$ cat config.mk
export PLATFORM = ihp-sg13g2
export DESIGN_NAME = pc_sequencer
export DESIGN_NICKNAME = d
export VERILOG_FILES = /design/src/rtl/pc_sequencer.sv
export SDC_FILE = /design/constraint.sdc
export NUM_CORES = 1
export LEC_CHECK = 0
export BUFFER_PORTS_ARGS = -buffer_cell sg13g2_buf_4
export CORE_ASPECT_RATIO = 1.25
export CORE_MARGIN = 20
export CORE_UTILIZATION = 45
export DETAILED_ROUTE_END_ITERATION = 12
export PLACE_DENSITY = 0.84
export SLEW_MARGIN = 20
export SYNTH_ARGS = -nofsm -noshare
export SYNTH_HDL_FRONTEND = slang
export SYNTH_SLANG_ARGS = --single-unit
$ cat constraint.sdc
create_clock -name clk -period 2.6 [get_ports clk]
set_input_delay 0.52 -clock clk [delete_from_list [all_inputs] [get_ports clk]]
set_output_delay 0.52 -clock clk [all_outputs]
set_load 0.05 [all_outputs]
$ cat src/rtl/pc_sequencer.sv
// Fetch sequencer: walks pc through BROM/RAM, loads the instruction register, and handles
// decode back-pressure, execute redirects, halt/resume and the BOOT -> RUN start-up.
module pc_sequencer (
    input  logic        clk,
    input  logic        reset_n,
    input  logic [31:0] instruction_binary,
    output logic [15:0] pc,
    output logic        execute_from_ram,
    input  logic        jump_valid,
    input  logic [15:0] jump_target,
    input  logic        jump_ram,
    input  logic        halt,
    input  logic        resume,
    output logic [31:0] ir,
    output logic [15:0] ir_pc,
    output logic        ir_valid,
    input  logic        ir_ready,
    output logic [1:0]  state
);

    typedef enum logic [1:0] {
        BOOT    = 2'b00,
        RUN     = 2'b01,
        HALT    = 2'b10,
        ILLEGAL = 2'b11
    } state_t;

    state_t      state_q, state_d;
    logic [15:0] pc_d;
    logic        erm_d;
    logic [31:0] ir_d;
    logic [15:0] ir_pc_d;
    logic        ir_valid_d;

    assign state = state_q;

    always_ff @(posedge clk) begin
        if (!reset_n) begin
            state_q          <= BOOT;
            pc               <= 16'h0000;
            execute_from_ram <= 1'b0;
            ir               <= 32'h0000_0000;
            ir_pc            <= 16'h0000;
            ir_valid         <= 1'b0;
        end else begin
            state_q          <= state_d;
            pc               <= pc_d;
            execute_from_ram <= erm_d;
            ir               <= ir_d;
            ir_pc            <= ir_pc_d;
            ir_valid         <= ir_valid_d;
        end
    end

    always_comb begin
        state_d    = state_q;
        pc_d       = pc;
        erm_d      = execute_from_ram;
        ir_d       = ir;
        ir_pc_d    = ir_pc;
        // A handshake always retires the held instruction unless a fetch refills it below.
        ir_valid_d = ir_valid && !ir_ready;

        case (state_q)
            BOOT: begin
                state_d = RUN;
            end
            RUN: begin
                if (jump_valid) begin
                    pc_d       = jump_target;
                    erm_d      = jump_ram;
                    ir_valid_d = 1'b0;
                end else if (halt) begin
                    state_d = HALT;
                end else if (!ir_valid || ir_ready) begin
                    ir_d       = instruction_binary;
                    ir_pc_d    = pc;
                    ir_valid_d = 1'b1;
                    pc_d       = pc + 16'h0001;
                end
            end
            HALT: begin
                if (jump_valid) begin
                    pc_d       = jump_target;
                    erm_d      = jump_ram;
                    ir_valid_d = 1'b0;
                end else if (resume && !halt) begin
                    state_d = RUN;
                end
            end
            default: begin
                // Unreachable encoding: recover straight into RUN without fetching.
                state_d = RUN;
            end
        endcase
    end

endmodule

== Yosys cells after proc, flatten, opt, wreduce, memory -nomap -nowiden ==
Cells that the tools add are included.

* Add/subtract/negate cells: 1
* Eq/ne operators: 9
* Mux-type cells: 15
* Bitwise operators: 2
* Reduce and logical (&&, ||, !) cells: 12

{| class="wikitable"
|+ Operators by type and width
! kind !! number
|-
| $mux W16 || 4
|-
| $pmux W16 S2 || 1
|-
| $add A16 B1 Y16 const B || 1
|-
| $reduce_and A4 Y1 || 3
|-
| $ne A2 B2 Y1 const B || 5
|-
| $mux W2 || 4
|-
| $ne A3 B3 Y1 const B || 2
|-
| $mux W1 || 4
|-
| $pmux W2 S2 || 1
|-
| $logic_not A1 Y1 || 3
|-
| $eq A2 B1 Y1 const B || 1
|-
| $eq A2 B2 Y1 const B || 1
|-
| $logic_and A1 B1 Y1 || 2
|-
| $not A1 Y1 || 2
|-
| $pmux W1 S2 || 1
|-
| $reduce_and A2 Y1 || 1
|-
| $reduce_bool A2 Y1 || 1
|-
| $reduce_or A2 Y1 || 1
|-
| $logic_or A1 B1 Y1 || 1
|}

* Bits in registers: 68
* Bits of input ports: 55
* Output and inout bits: 68
* Logic and storage cells: 45

== Depth between registers and ports, before layout ==
Gate-level depths: netlist (run 1).

* Word-level depth: 6
* Depth in mapped cells: 7
* Gate-level depth less buffers: 5

== Worst setup path after synthesis (run 1) ==
No wires, ideal clock.

* Path type: register to register
* From: register pc[0]
* To: register pc[15]
* Library setup time: 0.124 ns
* Arrival: 1.291 ns
* Required time: 2.476 ns
* Path slack: 1.184 ns
* Stages on the path, launching flop included: 6
* Path buffers: 0
* Clock period less this slack: 1.416 ns
* Cell sequence: dfrbpq_1 -> nand4_1 -> nor4_2 -> and4_1 -> a21oi_2 -> a21oi_2

* Longest elaborated chain between the ends: 5

{| class="wikitable"
|+ RTL lines
! item !! RTL line !! source
|-
| from (decl) || 7 || <nowiki>output logic [15:0] pc,</nowiki>
|-
| from (signal assigned) || 47 || <nowiki>pc <= pc_d;</nowiki>
|-
| $add A16 B1 Y16 || 79 || <nowiki>pc_d = pc + 16'h0001;</nowiki>
|-
| $mux W16 || 75 || <nowiki>end else if (!ir_valid || ir_ready) begin</nowiki>
|-
| $mux W16 || 73 || <nowiki>end else if (halt) begin</nowiki>
|-
| $mux W16 || 69 || <nowiki>if (jump_valid) begin</nowiki>
|-
| $pmux W16 S2 || 64 || <nowiki>case (state_q)</nowiki>
|}

No other way between the ends. The select of a mux whose other input is x is not followed.
A chain may end at the register's enable or synchronous reset.

== Worst setup path in the final report (run 1) ==
* From: register pc[1]
* To: register pc[15]

Same word-level chain as after synthesis.

==> impl_metrics.env, run 1 <==
export IMPL_relSlewSlack_pct=81.75
export IMPL_clock_sinks=68
export IMPL_antenna_cells=0
export IMPL_clkTransAtPathRegs_ns=0.03
export IMPL_drv_fanout=1
export IMPL_violations="max-fanout violations"
export IMPL_ys_seq_area_share_pct=54.71
export IMPL_grt_pass1_wl_mm=22.07
export IMPL_post_place_ws_ns=0.7900
export IMPL_drt_pass1_iterations=4
export IMPL_period_needed_ns=1.540
export IMPL_setup_ws_ns=1.060
export IMPL_dieArea_um2=24500
export IMPL_dp_hpwl_mm=11.65
export IMPL_grt_max_degree=17
export IMPL_power_frac_seq_pct=58.3
export IMPL_drv_slew=0
export IMPL_drv_cap=0
export IMPL_worstHoldEndpoint="ir[31]"
export IMPL_clkPwrFrac_pct=30.4
export IMPL_yosysUniqueCellTypes=27
export IMPL_avgSynthCellArea_um2=16.02
export IMPL_hold_path_startpoint="ir[31]"
export IMPL_grt_pass1_vias=3243
export IMPL_reg2reg_to="pc[15]"
export IMPL_htreeDepth=4
export IMPL_dp_cells=580
export IMPL_p_switching_mw=0.4900
export IMPL_cellPowerDensity_nw_per_um2=288.4
export IMPL_syn2layout_area_growth_pct=45.65
export IMPL_root_buffer="buf_4"
export IMPL_tap_cells=0
export IMPL_required_ns=2.80
export IMPL_rows=33
export IMPL_cts_resized=0
export IMPL_worst_pin_slew_ns=0.4575
export IMPL_via_count=3304
export IMPL_fin_setup_tns_ns=0
export IMPL_critPathMaxFanout=8
export IMPL_fp_dieW_um=144.0
export IMPL_holdPathStages=2
export IMPL_mappedNetlistArea_um2=6089
export IMPL_cts_buffer_depth=2
export IMPL_syn_inst=380
export IMPL_nNetsFinal=654
export IMPL_hp_class="flip-flop to flip-flop"
export IMPL_ir_drop_v=0.003439
export IMPL_cp_end_kind="flip-flop"
export IMPL_ys_ff_latch=68
export IMPL_max_freq_mhz=649.2
export IMPL_outcome="finished with violations"
export IMPL_antenna_found_initial=0
export IMPL_drive_gt1_share_pct=23.65
export IMPL_start_util_pct=47.08
export IMPL_place_congestion=0.5881
export IMPL_reg2reg_from="pc[1]"
export IMPL_portBuffers=122
export IMPL_grt_ovfl_total=0
export IMPL_post_cts_setup_buffers=0
export IMPL_drc_errors=0
export IMPL_setup_viol=0
export IMPL_critical_path_arrival_ns=1.74
export IMPL_dr_first_iter_drc_count=155
export IMPL_swShare_pct=19.16
export IMPL_core_area_um2=12930
export IMPL_ff2ff_setup_slack_ns=1.06
export IMPL_cts_buffers=17
export IMPL_drt_total_wl_mm=14.20
export IMPL_total_leakage_power_nw=316.0
export IMPL_clock_skew_ns=0.004077
export IMPL_cts_tree="built"
export IMPL_post_drt_wl_per_cell_um=23.31
export IMPL_ys_warn_count=1
export IMPL_startpoint_type="flip-flop"
export IMPL_io_pins=123
export IMPL_finalPower_mw=2.558
export IMPL_rsz0062_at_grt="no"
export IMPL_combPwrFrac_pct=11.3
export IMPL_hold_viol_final=0
export IMPL_fin_cells=609
export IMPL_fp_dieH_um=170.1
export IMPL_clk_latency_ns=0.33
export IMPL_post_route_period_util_pct=59.24
export IMPL_drt_vias_per_instance=5.425
export IMPL_worstSetupPathType="flip-flop to flip-flop"
export IMPL_cts_hold_buf=0
export IMPL_r2r_cells=5
export IMPL_antenna_left=0
export IMPL_groute_usage_overall_pct=8.048
export IMPL_intPower_mw=2.067
==> per-layer routing <==
metal	vias up	part of all wire (%)	GRT usage (%)	wire [µm]
Metal1	1712	-	-	-
Metal2	1507	56	22.08	7945
Metal3	85	41	11.59	5844
Metal4	0	2.9	0	406
Metal5	-	0	0	0
==> layout make-up <==
class | count | area, µm²
clock buffers | 17 | 391.9
clock inverters | 12 | 65.32
fillers | 639 | 4064
inverters | 10 | 54.43
multi-input cells | 277 | 2508
flip-flops and latches | 68 | 3331
tie cells | 68 | 493.5
repair buffers | 157 | 2025
==> synth_stat cells <==
| cell | n | area, µm² |
|---|---|---|
| buf_1 | 16 | 116.1 |
| buf_2 | 8 | 72.58 |
| dfrbpq_1 | 68 | 3331 |
| tiehi | 1 | 7.258 |
| o21ai_1 | 24 | 217.7 |
| nand4_1 | 2 | 21.77 |
| a221oi_1 | 2 | 29.03 |
| and3_1 | 2 | 25.40 |
| inv_1 | 10 | 54.43 |
| nor2b_2 | 1 | 12.70 |
| nand2_1 | 58 | 420.9 |
| nand2b_1 | 52 | 471.7 |
| nor3_1 | 5 | 45.36 |
| nand3_1 | 1 | 9.072 |
| a21o_1 | 3 | 38.10 |
| a21oi_1 | 68 | 616.9 |
| nor2b_1 | 3 | 27.22 |
| and4_1 | 2 | 29.03 |
| nor4_2 | 2 | 43.55 |
| nor4_1 | 3 | 32.66 |
| a21oi_2 | 2 | 29.03 |
| a22oi_1 | 9 | 97.64 |
| nor2_1 | 17 | 123.4 |
| or2_1 | 5 | 45.36 |
| nand3b_1 | 2 | 25.40 |
| mux2_1 | 2 | 36.29 |
| and2_1 | 12 | 108.9 |
==> worst max-delay path, stage by stage, from the launching register on <==
cell and delay [ns]:
dfrbpq_1 0.27, nand4_1 0.44, nor4_2 0.36, and4_1 0.24, a21oi_2 0.04, a21oi_2 0.06
==> sequential cells by signal (all words and copies together) (netlist names) <==
name,cells
state,2
ir,32
ir_valid,1
ir_pc,16
execute_from_ram,1
pc,16
==> cell families after synthesis <==
logic type      count (synthesis)  share of synthesized area, %
flops                          68                         54.71
other cells                     1                        0.1192
simple gates                  167                         23.69
buf+inv                        34                         3.993
mux                             2                        0.5960
compound gates                108                         16.89
==> through the flow <==
stage	utilization, %	hold WS [ns]	cell area, µm²
3_3_place_gp	65.04	0.2951	8412
6_report	68.57	0.3073	8869
5_1_grt	68.57	0.3263	8869
4_1_cts	68.57	0.3098	8869
2_1_floorplan	-	0.4224	6575
3_5_place_dp	65.04	0.3003	8412
==> power groups by stage <==
stage	sequential [mW]	combinational, mW	clock [mW]
2_1_floorplan	1.56	0.105	0
3_3_place_gp	1.50	0.282	0
3_5_place_dp	1.50	0.288	0
4_1_cts	1.49	0.289	0.795
5_1_grt	1.49	0.312	0.836
6_report	1.49	0.290	0.778
==> worst max path at each step <==
stage | startpoint | end | slack (ns) | cells after the start
floorplan | pc[0] | pc[15] | 1.18 | 5
global placement | ir_ready | ir[10] | 0.85 | 8
detailed placement | ir_ready | ir[12] | 0.79 | 8
CTS | state[0] | ir[12] | 1.03 | 7
global route | state[0] | ir[10] | 0.89 | 7
finish | pc[1] | pc[15] | 1.06 | 5
==> cell usage in the layout, fill, tap and decap left out, drive strengths merged, types with 3 or more instances in the layout <==
cell type / synthesis / layout
buf: 24 / 174
a21oi: 70 / 70
dfrbpq: 68 / 68
tiehi: 1 / 68
nand2: 58 / 58
nand2b: 52 / 52
o21ai: 24 / 24
inv: 10 / 22
nor2: 17 / 17
and2: 12 / 12
a22oi: 9 / 9
nor3: 5 / 5
or2: 5 / 5
nor4: 5 / 5
nor2b: 4 / 4
a21o: 3 / 3
Power figures use the tool's default switching activity.
==> run 2, diff against run 1 <==
--- a/config.mk
+++ b/config.mk
@@ -5,12 +5,13 @@
 export SDC_FILE = /design/constraint.sdc
 export NUM_CORES = 1
 export LEC_CHECK = 0
+export ABC_AREA = 1
 export BUFFER_PORTS_ARGS = -buffer_cell sg13g2_buf_4
 export CORE_ASPECT_RATIO = 1.25
 export CORE_MARGIN = 20
 export CORE_UTILIZATION = 45
 export DETAILED_ROUTE_END_ITERATION = 12
-export PLACE_DENSITY = 0.84
+export PLACE_DENSITY = 0.85
 export SLEW_MARGIN = 20
 export SYNTH_ARGS = -nofsm -noshare
 export SYNTH_HDL_FRONTEND = slang
==> constraint.sdc (replaced) <==
create_clock -name clk -period 1.6 [get_ports clk]
set_input_delay 0.32 -clock clk [delete_from_list [all_inputs] [get_ports clk]]
set_output_delay 0.32 -clock clk [all_outputs]
set_load 0.05 [all_outputs]
==> run 2 against run 1 <==
- the flow still finishes with violations (max-fanout violations)
- clock skew about the same
- routed wire length decreased by 6.3%
- worst setup slack got worse by 1.0 ns
- non-clock buffer count increased by 14
- largest power group unchanged
==> impl_metrics.env, run 2 <==
export IMPL_clock_sinks=68
export IMPL_crit_family="simple AND/OR/NAND/NOR gates"
export IMPL_post_place_ws_ns=0.04074
export IMPL_final_common_cell="buf_4"
export IMPL_post_route_period_util_pct=98.86
export IMPL_antenna_found_initial=0
export IMPL_rsz0062_at_grt="yes"
export IMPL_final_cell_mix="buf_4 (124), inv_1 (81), tiehi (68), a21oi_1 (67), dfrbpq_1 (65)"
export IMPL_cpMostUsedCell="nor3_2"
export IMPL_total_leakage_power_nw=284.2
export IMPL_relSlewSlack_pct=90.87
export IMPL_dp_hpwl_mm=11.08
export IMPL_required_ns=1.80
export IMPL_startpoint_type="flip-flop"
export IMPL_io_pins=123
export IMPL_antenna_cells=0
export IMPL_p_switching_mw=1.693
export IMPL_synth_compound_area_share_pct=23.82
export IMPL_reg_top3="ir (32), ir_pc (16), pc (16)"
export IMPL_core_area_um2=12250
export IMPL_groute_usage_overall_pct=7.811
export IMPL_syn2layout_area_growth_pct=49.98
export IMPL_power_frac_seq_pct=50.1
export IMPL_hold_viol_final=0
export IMPL_drt_vias_per_instance=5.074
export IMPL_largest_reg_flops=32
export IMPL_cts_tree="built"
export IMPL_critPathMaxFanout=4
export IMPL_combPwrFrac_pct=28.5
export IMPL_holdPathStages=3
export IMPL_max_freq_mhz=632.2
export IMPL_ir_drop_v=0.006251
export IMPL_regMostFlops="ir"
export IMPL_grt_pass1_vias=3076
export IMPL_avgSynthCellArea_um2=15.97
export IMPL_reg2reg_from="pc[0]"
export IMPL_grt_max_degree=17
export IMPL_ys_warn_count=1
export IMPL_yosysUniqueCellTypes=25
export IMPL_grt_pass1_wl_mm=20.21
export IMPL_setup_viol=0
export IMPL_synth_simple_area_share_pct=7.762
export IMPL_place_congestion=0.5171
export IMPL_violations="max-fanout violations"
export IMPL_mappedNetlistArea_um2=5797
export IMPL_grt_ovfl_total=0
export IMPL_synthTopCellsByArea="dfrbpq_1 (57%), a21oi_1 (10%), o21ai_1 (10%)"
export IMPL_drv_cap=0
export IMPL_cts_buffer_depth=2
export IMPL_synth_comb_area_leader="compound AO/OA/AOI/OAI gates"
export IMPL_htreeDepth=4
export IMPL_yosysMostFrequentCell="inv_1"
export IMPL_clock_skew_ns=0.004380
export IMPL_critical_path_n_buffers_inverters=1
export IMPL_drive_gt1_share_pct=25.00
export IMPL_synth_commonest_cells="inv_1 (69), dfrbpq_1 (68), a21oi_1 (67)"
export IMPL_clkTransAtPathRegs_ns=0.03
export IMPL_ys_ff_latch=68
export IMPL_clkPwrFrac_pct=21.4
export IMPL_synth_mux_area_share_pct=0
export IMPL_yosysTopAreaCellShare_pct=57.46
export IMPL_drc_errors=0
export IMPL_syn_inst=363
export IMPL_cpMaxStageDelayCell="nand4_1"
export IMPL_synth_top_cell_by_area="dfrbpq_1"
export IMPL_r2r_cells=10
export IMPL_cp_end_kind="flip-flop"
export IMPL_rows=32
export IMPL_cpPeakStageDelay_ns=0.22
export IMPL_dieArea_um2=23620
export IMPL_hp_class="input port to flip-flop"
export IMPL_intPower_mw=4.146
export IMPL_synthXorXnorAreaFrac_pct=0.7512
export IMPL_ff2ff_setup_slack_ns=0.02
export IMPL_fp_dieH_um=166.9
export IMPL_drt_pass1_iterations=4
export IMPL_nNetsFinal=653
export IMPL_outcome="finished with violations"
export IMPL_drv_slew=0
export IMPL_worst_pin_slew_ns=0.2289
export IMPL_tap_cells=0
export IMPL_setup_ws_ns=0.01820
export IMPL_cts_buffers=17
export IMPL_clk_latency_ns=0.33
export IMPL_dr_first_iter_drc_count=202
export IMPL_postSynth_topFlopCell="dfrbpq_1"
export IMPL_root_buffer="buf_4"
export IMPL_worstSetupPathType="flip-flop to flip-flop"
export IMPL_fin_setup_tns_ns=0
export IMPL_fp_dieW_um=141.5
export IMPL_portBuffers=122
export IMPL_cellPowerDensity_nw_per_um2=671.5
export IMPL_via_count=3085
export IMPL_post_drt_wl_per_cell_um=21.88
export IMPL_crit_chain="nand2_2, nor3_2, nand4_1, buf_2, nor3_2, nand4_1, nor3_2, xor2_1, o21ai_1, a21oi_1"
export IMPL_ys_seq_area_share_pct=57.46
export IMPL_critical_path_arrival_ns=1.78
export IMPL_start_util_pct=47.32
export IMPL_drv_fanout=1
export IMPL_period_needed_ns=1.582
export IMPL_hold_path_startpoint="jump_target[1]"
export IMPL_drt_total_wl_mm=13.30
export IMPL_worstHoldEndpoint="pc[1]"
export IMPL_reg2reg_to="pc[14]"
export IMPL_swShare_pct=28.99
export IMPL_antenna_left=0
-- run 2: worst max path at each step --
stage | start | to | slack [ns] | cells past startpoint
final | pc[0] | pc[14] | 0.02 | 10
after global routing | pc[0] | pc[14] | -0.08 | 10
after CTS | pc[0] | pc[14] | 0.02 | 9
after detailed placement | pc[0] | pc[14] | 0.04 | 9
after global placement | pc[0] | pc[15] | 0.13 | 11
after floorplan | pc[1] | pc[15] | 0.04 | 11
-- run 2: power by group through the flow --
stage	sequential [mW]	clock, mW	combinational [mW]
detailed placement	2.95	0	1.66
global route	2.96	1.35	1.78
floorplan	3.43	0	0.493
finish	2.93	1.25	1.66
global placement	2.93	0	1.64
CTS	2.92	1.27	1.67
-- run 2: final cells by class --
class	instances	area [µm²]
clock buffer	17	391.9
clock inverter	12	65.32
fill	597	3556
inverter	72	397.4
multi-input combinational	200	1874
sequential	68	3337
tie	68	493.5
timing repair buffer	171	2136
-- run 2: layer usage --
layer	wire (µm)	track usage, %	up-vias
Metal1	-	-	1662
Metal2	7684	21.70	1370
Metal3	5253	10.77	53
Metal4	362	0	0
Metal5	0	0	-
-- run 2: worst min-delay path, cell delays in order --
cell	delay, ns
buf_4	0.06
a21oi_1	0.06
nor2_1	0.03
-- run 2: through the flow --
stage          cell area, µm²  hold slack (ns)  total power, mW  std cells  utilization, %
6_report                 8695           0.1826            5.839        608           70.97
5_1_grt                  8695           0.1601            6.090        608           70.97
3_5_place_dp             8187           0.2817            4.610        573           66.82
2_1_floorplan            6283           0.4129            3.925        430               -
3_3_place_gp             8187           0.2779            4.572        573           66.82
4_1_cts                  8644           0.1747            5.869        602           70.56
-- run 2: cells by family after synthesis --
logic type      after synthesis
flops                        68
buf+inv                      94
compound gates              145
other cells                   1
simple gates                 52
xor+xnor                      3
-- run 2: repair_timing --
item | in CTS | in global routing
setup buffers | 0 | 6
gates resized for setup | 0 | 3
endpoints found under the setup margin | 0 | 4
hold buffers | 0 | 0
==> run 3, diff against run 2 <==
--- a/config.mk
+++ b/config.mk
@@ -5,13 +5,12 @@
 export SDC_FILE = /design/constraint.sdc
 export NUM_CORES = 1
 export LEC_CHECK = 0
-export ABC_AREA = 1
 export BUFFER_PORTS_ARGS = -buffer_cell sg13g2_buf_4
 export CORE_ASPECT_RATIO = 1.25
 export CORE_MARGIN = 20
 export CORE_UTILIZATION = 45
 export DETAILED_ROUTE_END_ITERATION = 12
-export PLACE_DENSITY = 0.85
+export PLACE_DENSITY = 0.84
 export SLEW_MARGIN = 20
 export SYNTH_ARGS = -nofsm -noshare
 export SYNTH_HDL_FRONTEND = slang
==> constraint.sdc (replaced) <==
create_clock -name clk -period 1.66 [get_ports clk]
set_input_delay 0.332 -clock clk [delete_from_list [all_inputs] [get_ports clk]]
set_output_delay 0.332 -clock clk [all_outputs]
set_load 0.05 [all_outputs]
==> run 3 against run 2 <==
- the flow still finishes with violations (max-fanout violations)
- routed wire length is 5.8% higher
- clock power is 4% lower
- combinational power is 72% lower
- sequential cell count stayed put
- design area is 3.0% higher
- power is 32% lower
- via count is 4.6% higher
- final cell count is 1.5% higher
==> impl_metrics.env, run 3 (synthesized netlist as in run 1, its figures left out) <==
export IMPL_clock_skew_ns=0.003267
export IMPL_htreeDepth=4
export IMPL_fin_setup_tns_ns=0
export IMPL_setup_ws_ns=0.3295
export IMPL_hp_class="input port to flip-flop"
export IMPL_cts_resized=0
export IMPL_drv_fanout=1
export IMPL_metal4_usage_pct=0.05785
export IMPL_grt_ovfl_total=0
export IMPL_dp_hpwl_mm=11.49
export IMPL_worstHoldEndpoint="ir[28]"
export IMPL_drv_cap=0
export IMPL_clkTransAtPathRegs_ns=0.03
export IMPL_cpPeakStageDelay_ns=0.28
export IMPL_fp_dieH_um=170.1
export IMPL_cts_tree="built"
export IMPL_hold_viol_final=0
export IMPL_regMostFlops="ir"
export IMPL_seqCellArea_um2=3331
export IMPL_start_util_pct=47.08
export IMPL_setup_worst_path_start="pc[1]"
export IMPL_nNetsFinal=662
export IMPL_holdPathStages=3
export IMPL_drt_vias_per_instance=5.230
export IMPL_cpMostUsedCell="a21oi_1"
export IMPL_dr_first_iter_drc_count=158
export IMPL_finalPower_mw=3.999
export IMPL_drt_total_wl_mm=14.07
export IMPL_relSlewSlack_pct=87.85
export IMPL_clk_latency_ns=0.33
export IMPL_portBuffers=122
export IMPL_grt_pass1_wl_mm=22.05
export IMPL_root_buffer="buf_4"
export IMPL_cellPowerDensity_nw_per_um2=446.7
export IMPL_ir_drop_v=0.005118
export IMPL_final_cell_mix="buf_4 (123), a21oi_1 (68), dfrbpq_1 (68), tiehi (68), nand2_1 (58)"
export IMPL_rows=33
export IMPL_critical_path_n_buffers_inverters=1
export IMPL_startpoint_type="flip-flop"
export IMPL_drive_gt1_share_pct=24.31
export IMPL_grtUsagemetal2_pct=22.00
export IMPL_cts_hold_buf=0
export IMPL_antenna_cells=0
export IMPL_clock_sinks=68
export IMPL_grt_busiest_layer="Metal2"
export IMPL_dieArea_um2=24500
export IMPL_core_area_um2=12930
export IMPL_reg2reg_from="pc[1]"
export IMPL_crit_chain="nand4_1, buf_1, nor3_1, and4_1, a21oi_1, a21oi_1"
export IMPL_critPathMaxFanout=8
export IMPL_tap_cells=0
export IMPL_cts_buffer_depth=2
export IMPL_fp_dieW_um=144.0
export IMPL_post_cts_setup_buffers=0
export IMPL_antenna_found_initial=0
export IMPL_outcome="finished with violations"
export IMPL_worst_pin_slew_ns=0.3046
export IMPL_post_route_period_util_pct=80.15
export IMPL_drc_errors=0
export IMPL_cts_buffers=17
export IMPL_max_freq_mhz=751.6
export IMPL_violations="max-fanout violations"
export IMPL_via_count=3227
export IMPL_post_place_ws_ns=0.2801
export IMPL_rsz0062_at_grt="no"
export IMPL_cp_end_kind="flip-flop"
export IMPL_total_leakage_power_nw=306.8
export IMPL_critical_path_arrival_ns=1.54
export IMPL_worstSetupPathType="flip-flop to flip-flop"
export IMPL_cpMaxStageDelayCell="nor3_1"
export IMPL_drv_slew=0
export IMPL_hold_path_startpoint="instruction_binary[28]"
export IMPL_groute_usage_overall_pct=8.142
export IMPL_drt_pass1_iterations=4
export IMPL_ff2ff_setup_slack_ns=0.33
export IMPL_antenna_left=0
export IMPL_required_ns=1.87
export IMPL_multi_input_area_um2=2508
export IMPL_period_needed_ns=1.330
export IMPL_crit_family="simple AND/OR/NAND/NOR gates"
export IMPL_reg_top3="ir (32), ir_pc (16), pc (16)"
export IMPL_syn2layout_area_growth_pct=47.02
export IMPL_grt_max_degree=17
export IMPL_place_congestion=0.5824
export IMPL_setup_viol=0
export IMPL_grt_util_metal3_pct=11.93
export IMPL_largest_reg_flops=32
export IMPL_io_pins=123
export IMPL_final_common_cell="buf_4"
export IMPL_post_drt_wl_per_cell_um=22.81
export IMPL_reg2reg_to="pc[10]"
export IMPL_grt_pass1_vias=3306
export IMPL_r2r_cells=6
export IMPL_fill_cells=649
-- run 3: worst max path at each step --
stage               endpoint  depth (start not counted)
finish                pc[10]                          6
CTS                   pc[10]                          6
detailed placement     ir[2]                          8
global placement       pc[1]                          8
global route           ir[2]                          7
floorplan             pc[15]                          5
-- run 3: stage by stage --
step           hold slack, ns  area (µm²)  utilization [%]  std cells
2_1_floorplan          0.4224        6575                -        447
3_3_place_gp           0.2935        8481            65.57        586
3_5_place_dp           0.2962        8495            65.68        588
4_1_cts                0.1526        8952            69.22        617
5_1_grt                0.1382        8952            69.22        617
6_report               0.1685        8952            69.22        617
-- run 3: worst reg2reg max path, stage by stage (launching register included) --
cell and delay [ns]:
dfrbpq_1 0.27, nand4_1 0.14, buf_1 0.17, nor3_1 0.28, and4_1 0.23, a21oi_1 0.04, a21oi_1 0.07
-- run 3: final cells by class --
| class | count | share of cell area, % |
|---|---|---|
| multi-input cells | 277 | 28.01 |
| repair buffers | 165 | 23.55 |
| clock buffers | 17 | 4.378 |
| tie cells | 68 | 5.513 |
| clock inverters | 12 | 0.7296 |
| inverters | 10 | 0.6080 |
| flip-flops and latches | 68 | 37.21 |
-- run 3: routing by layer --
metal,vias to the layer above,wire (µm)
Metal4,0,286
Metal2,1437,7898
Metal1,1731,-
Metal5,-,0
Metal3,59,5887
-- run 3: report_power, final --
| group | internal, mW | switching, mW |
|---|---|---|
| Sequential | 2.30 | 0.0390 |
| Combinational | 0.203 | 0.258 |
| Clock | 0.747 | 0.456 |
| Total | 3.25 | 0.753 |
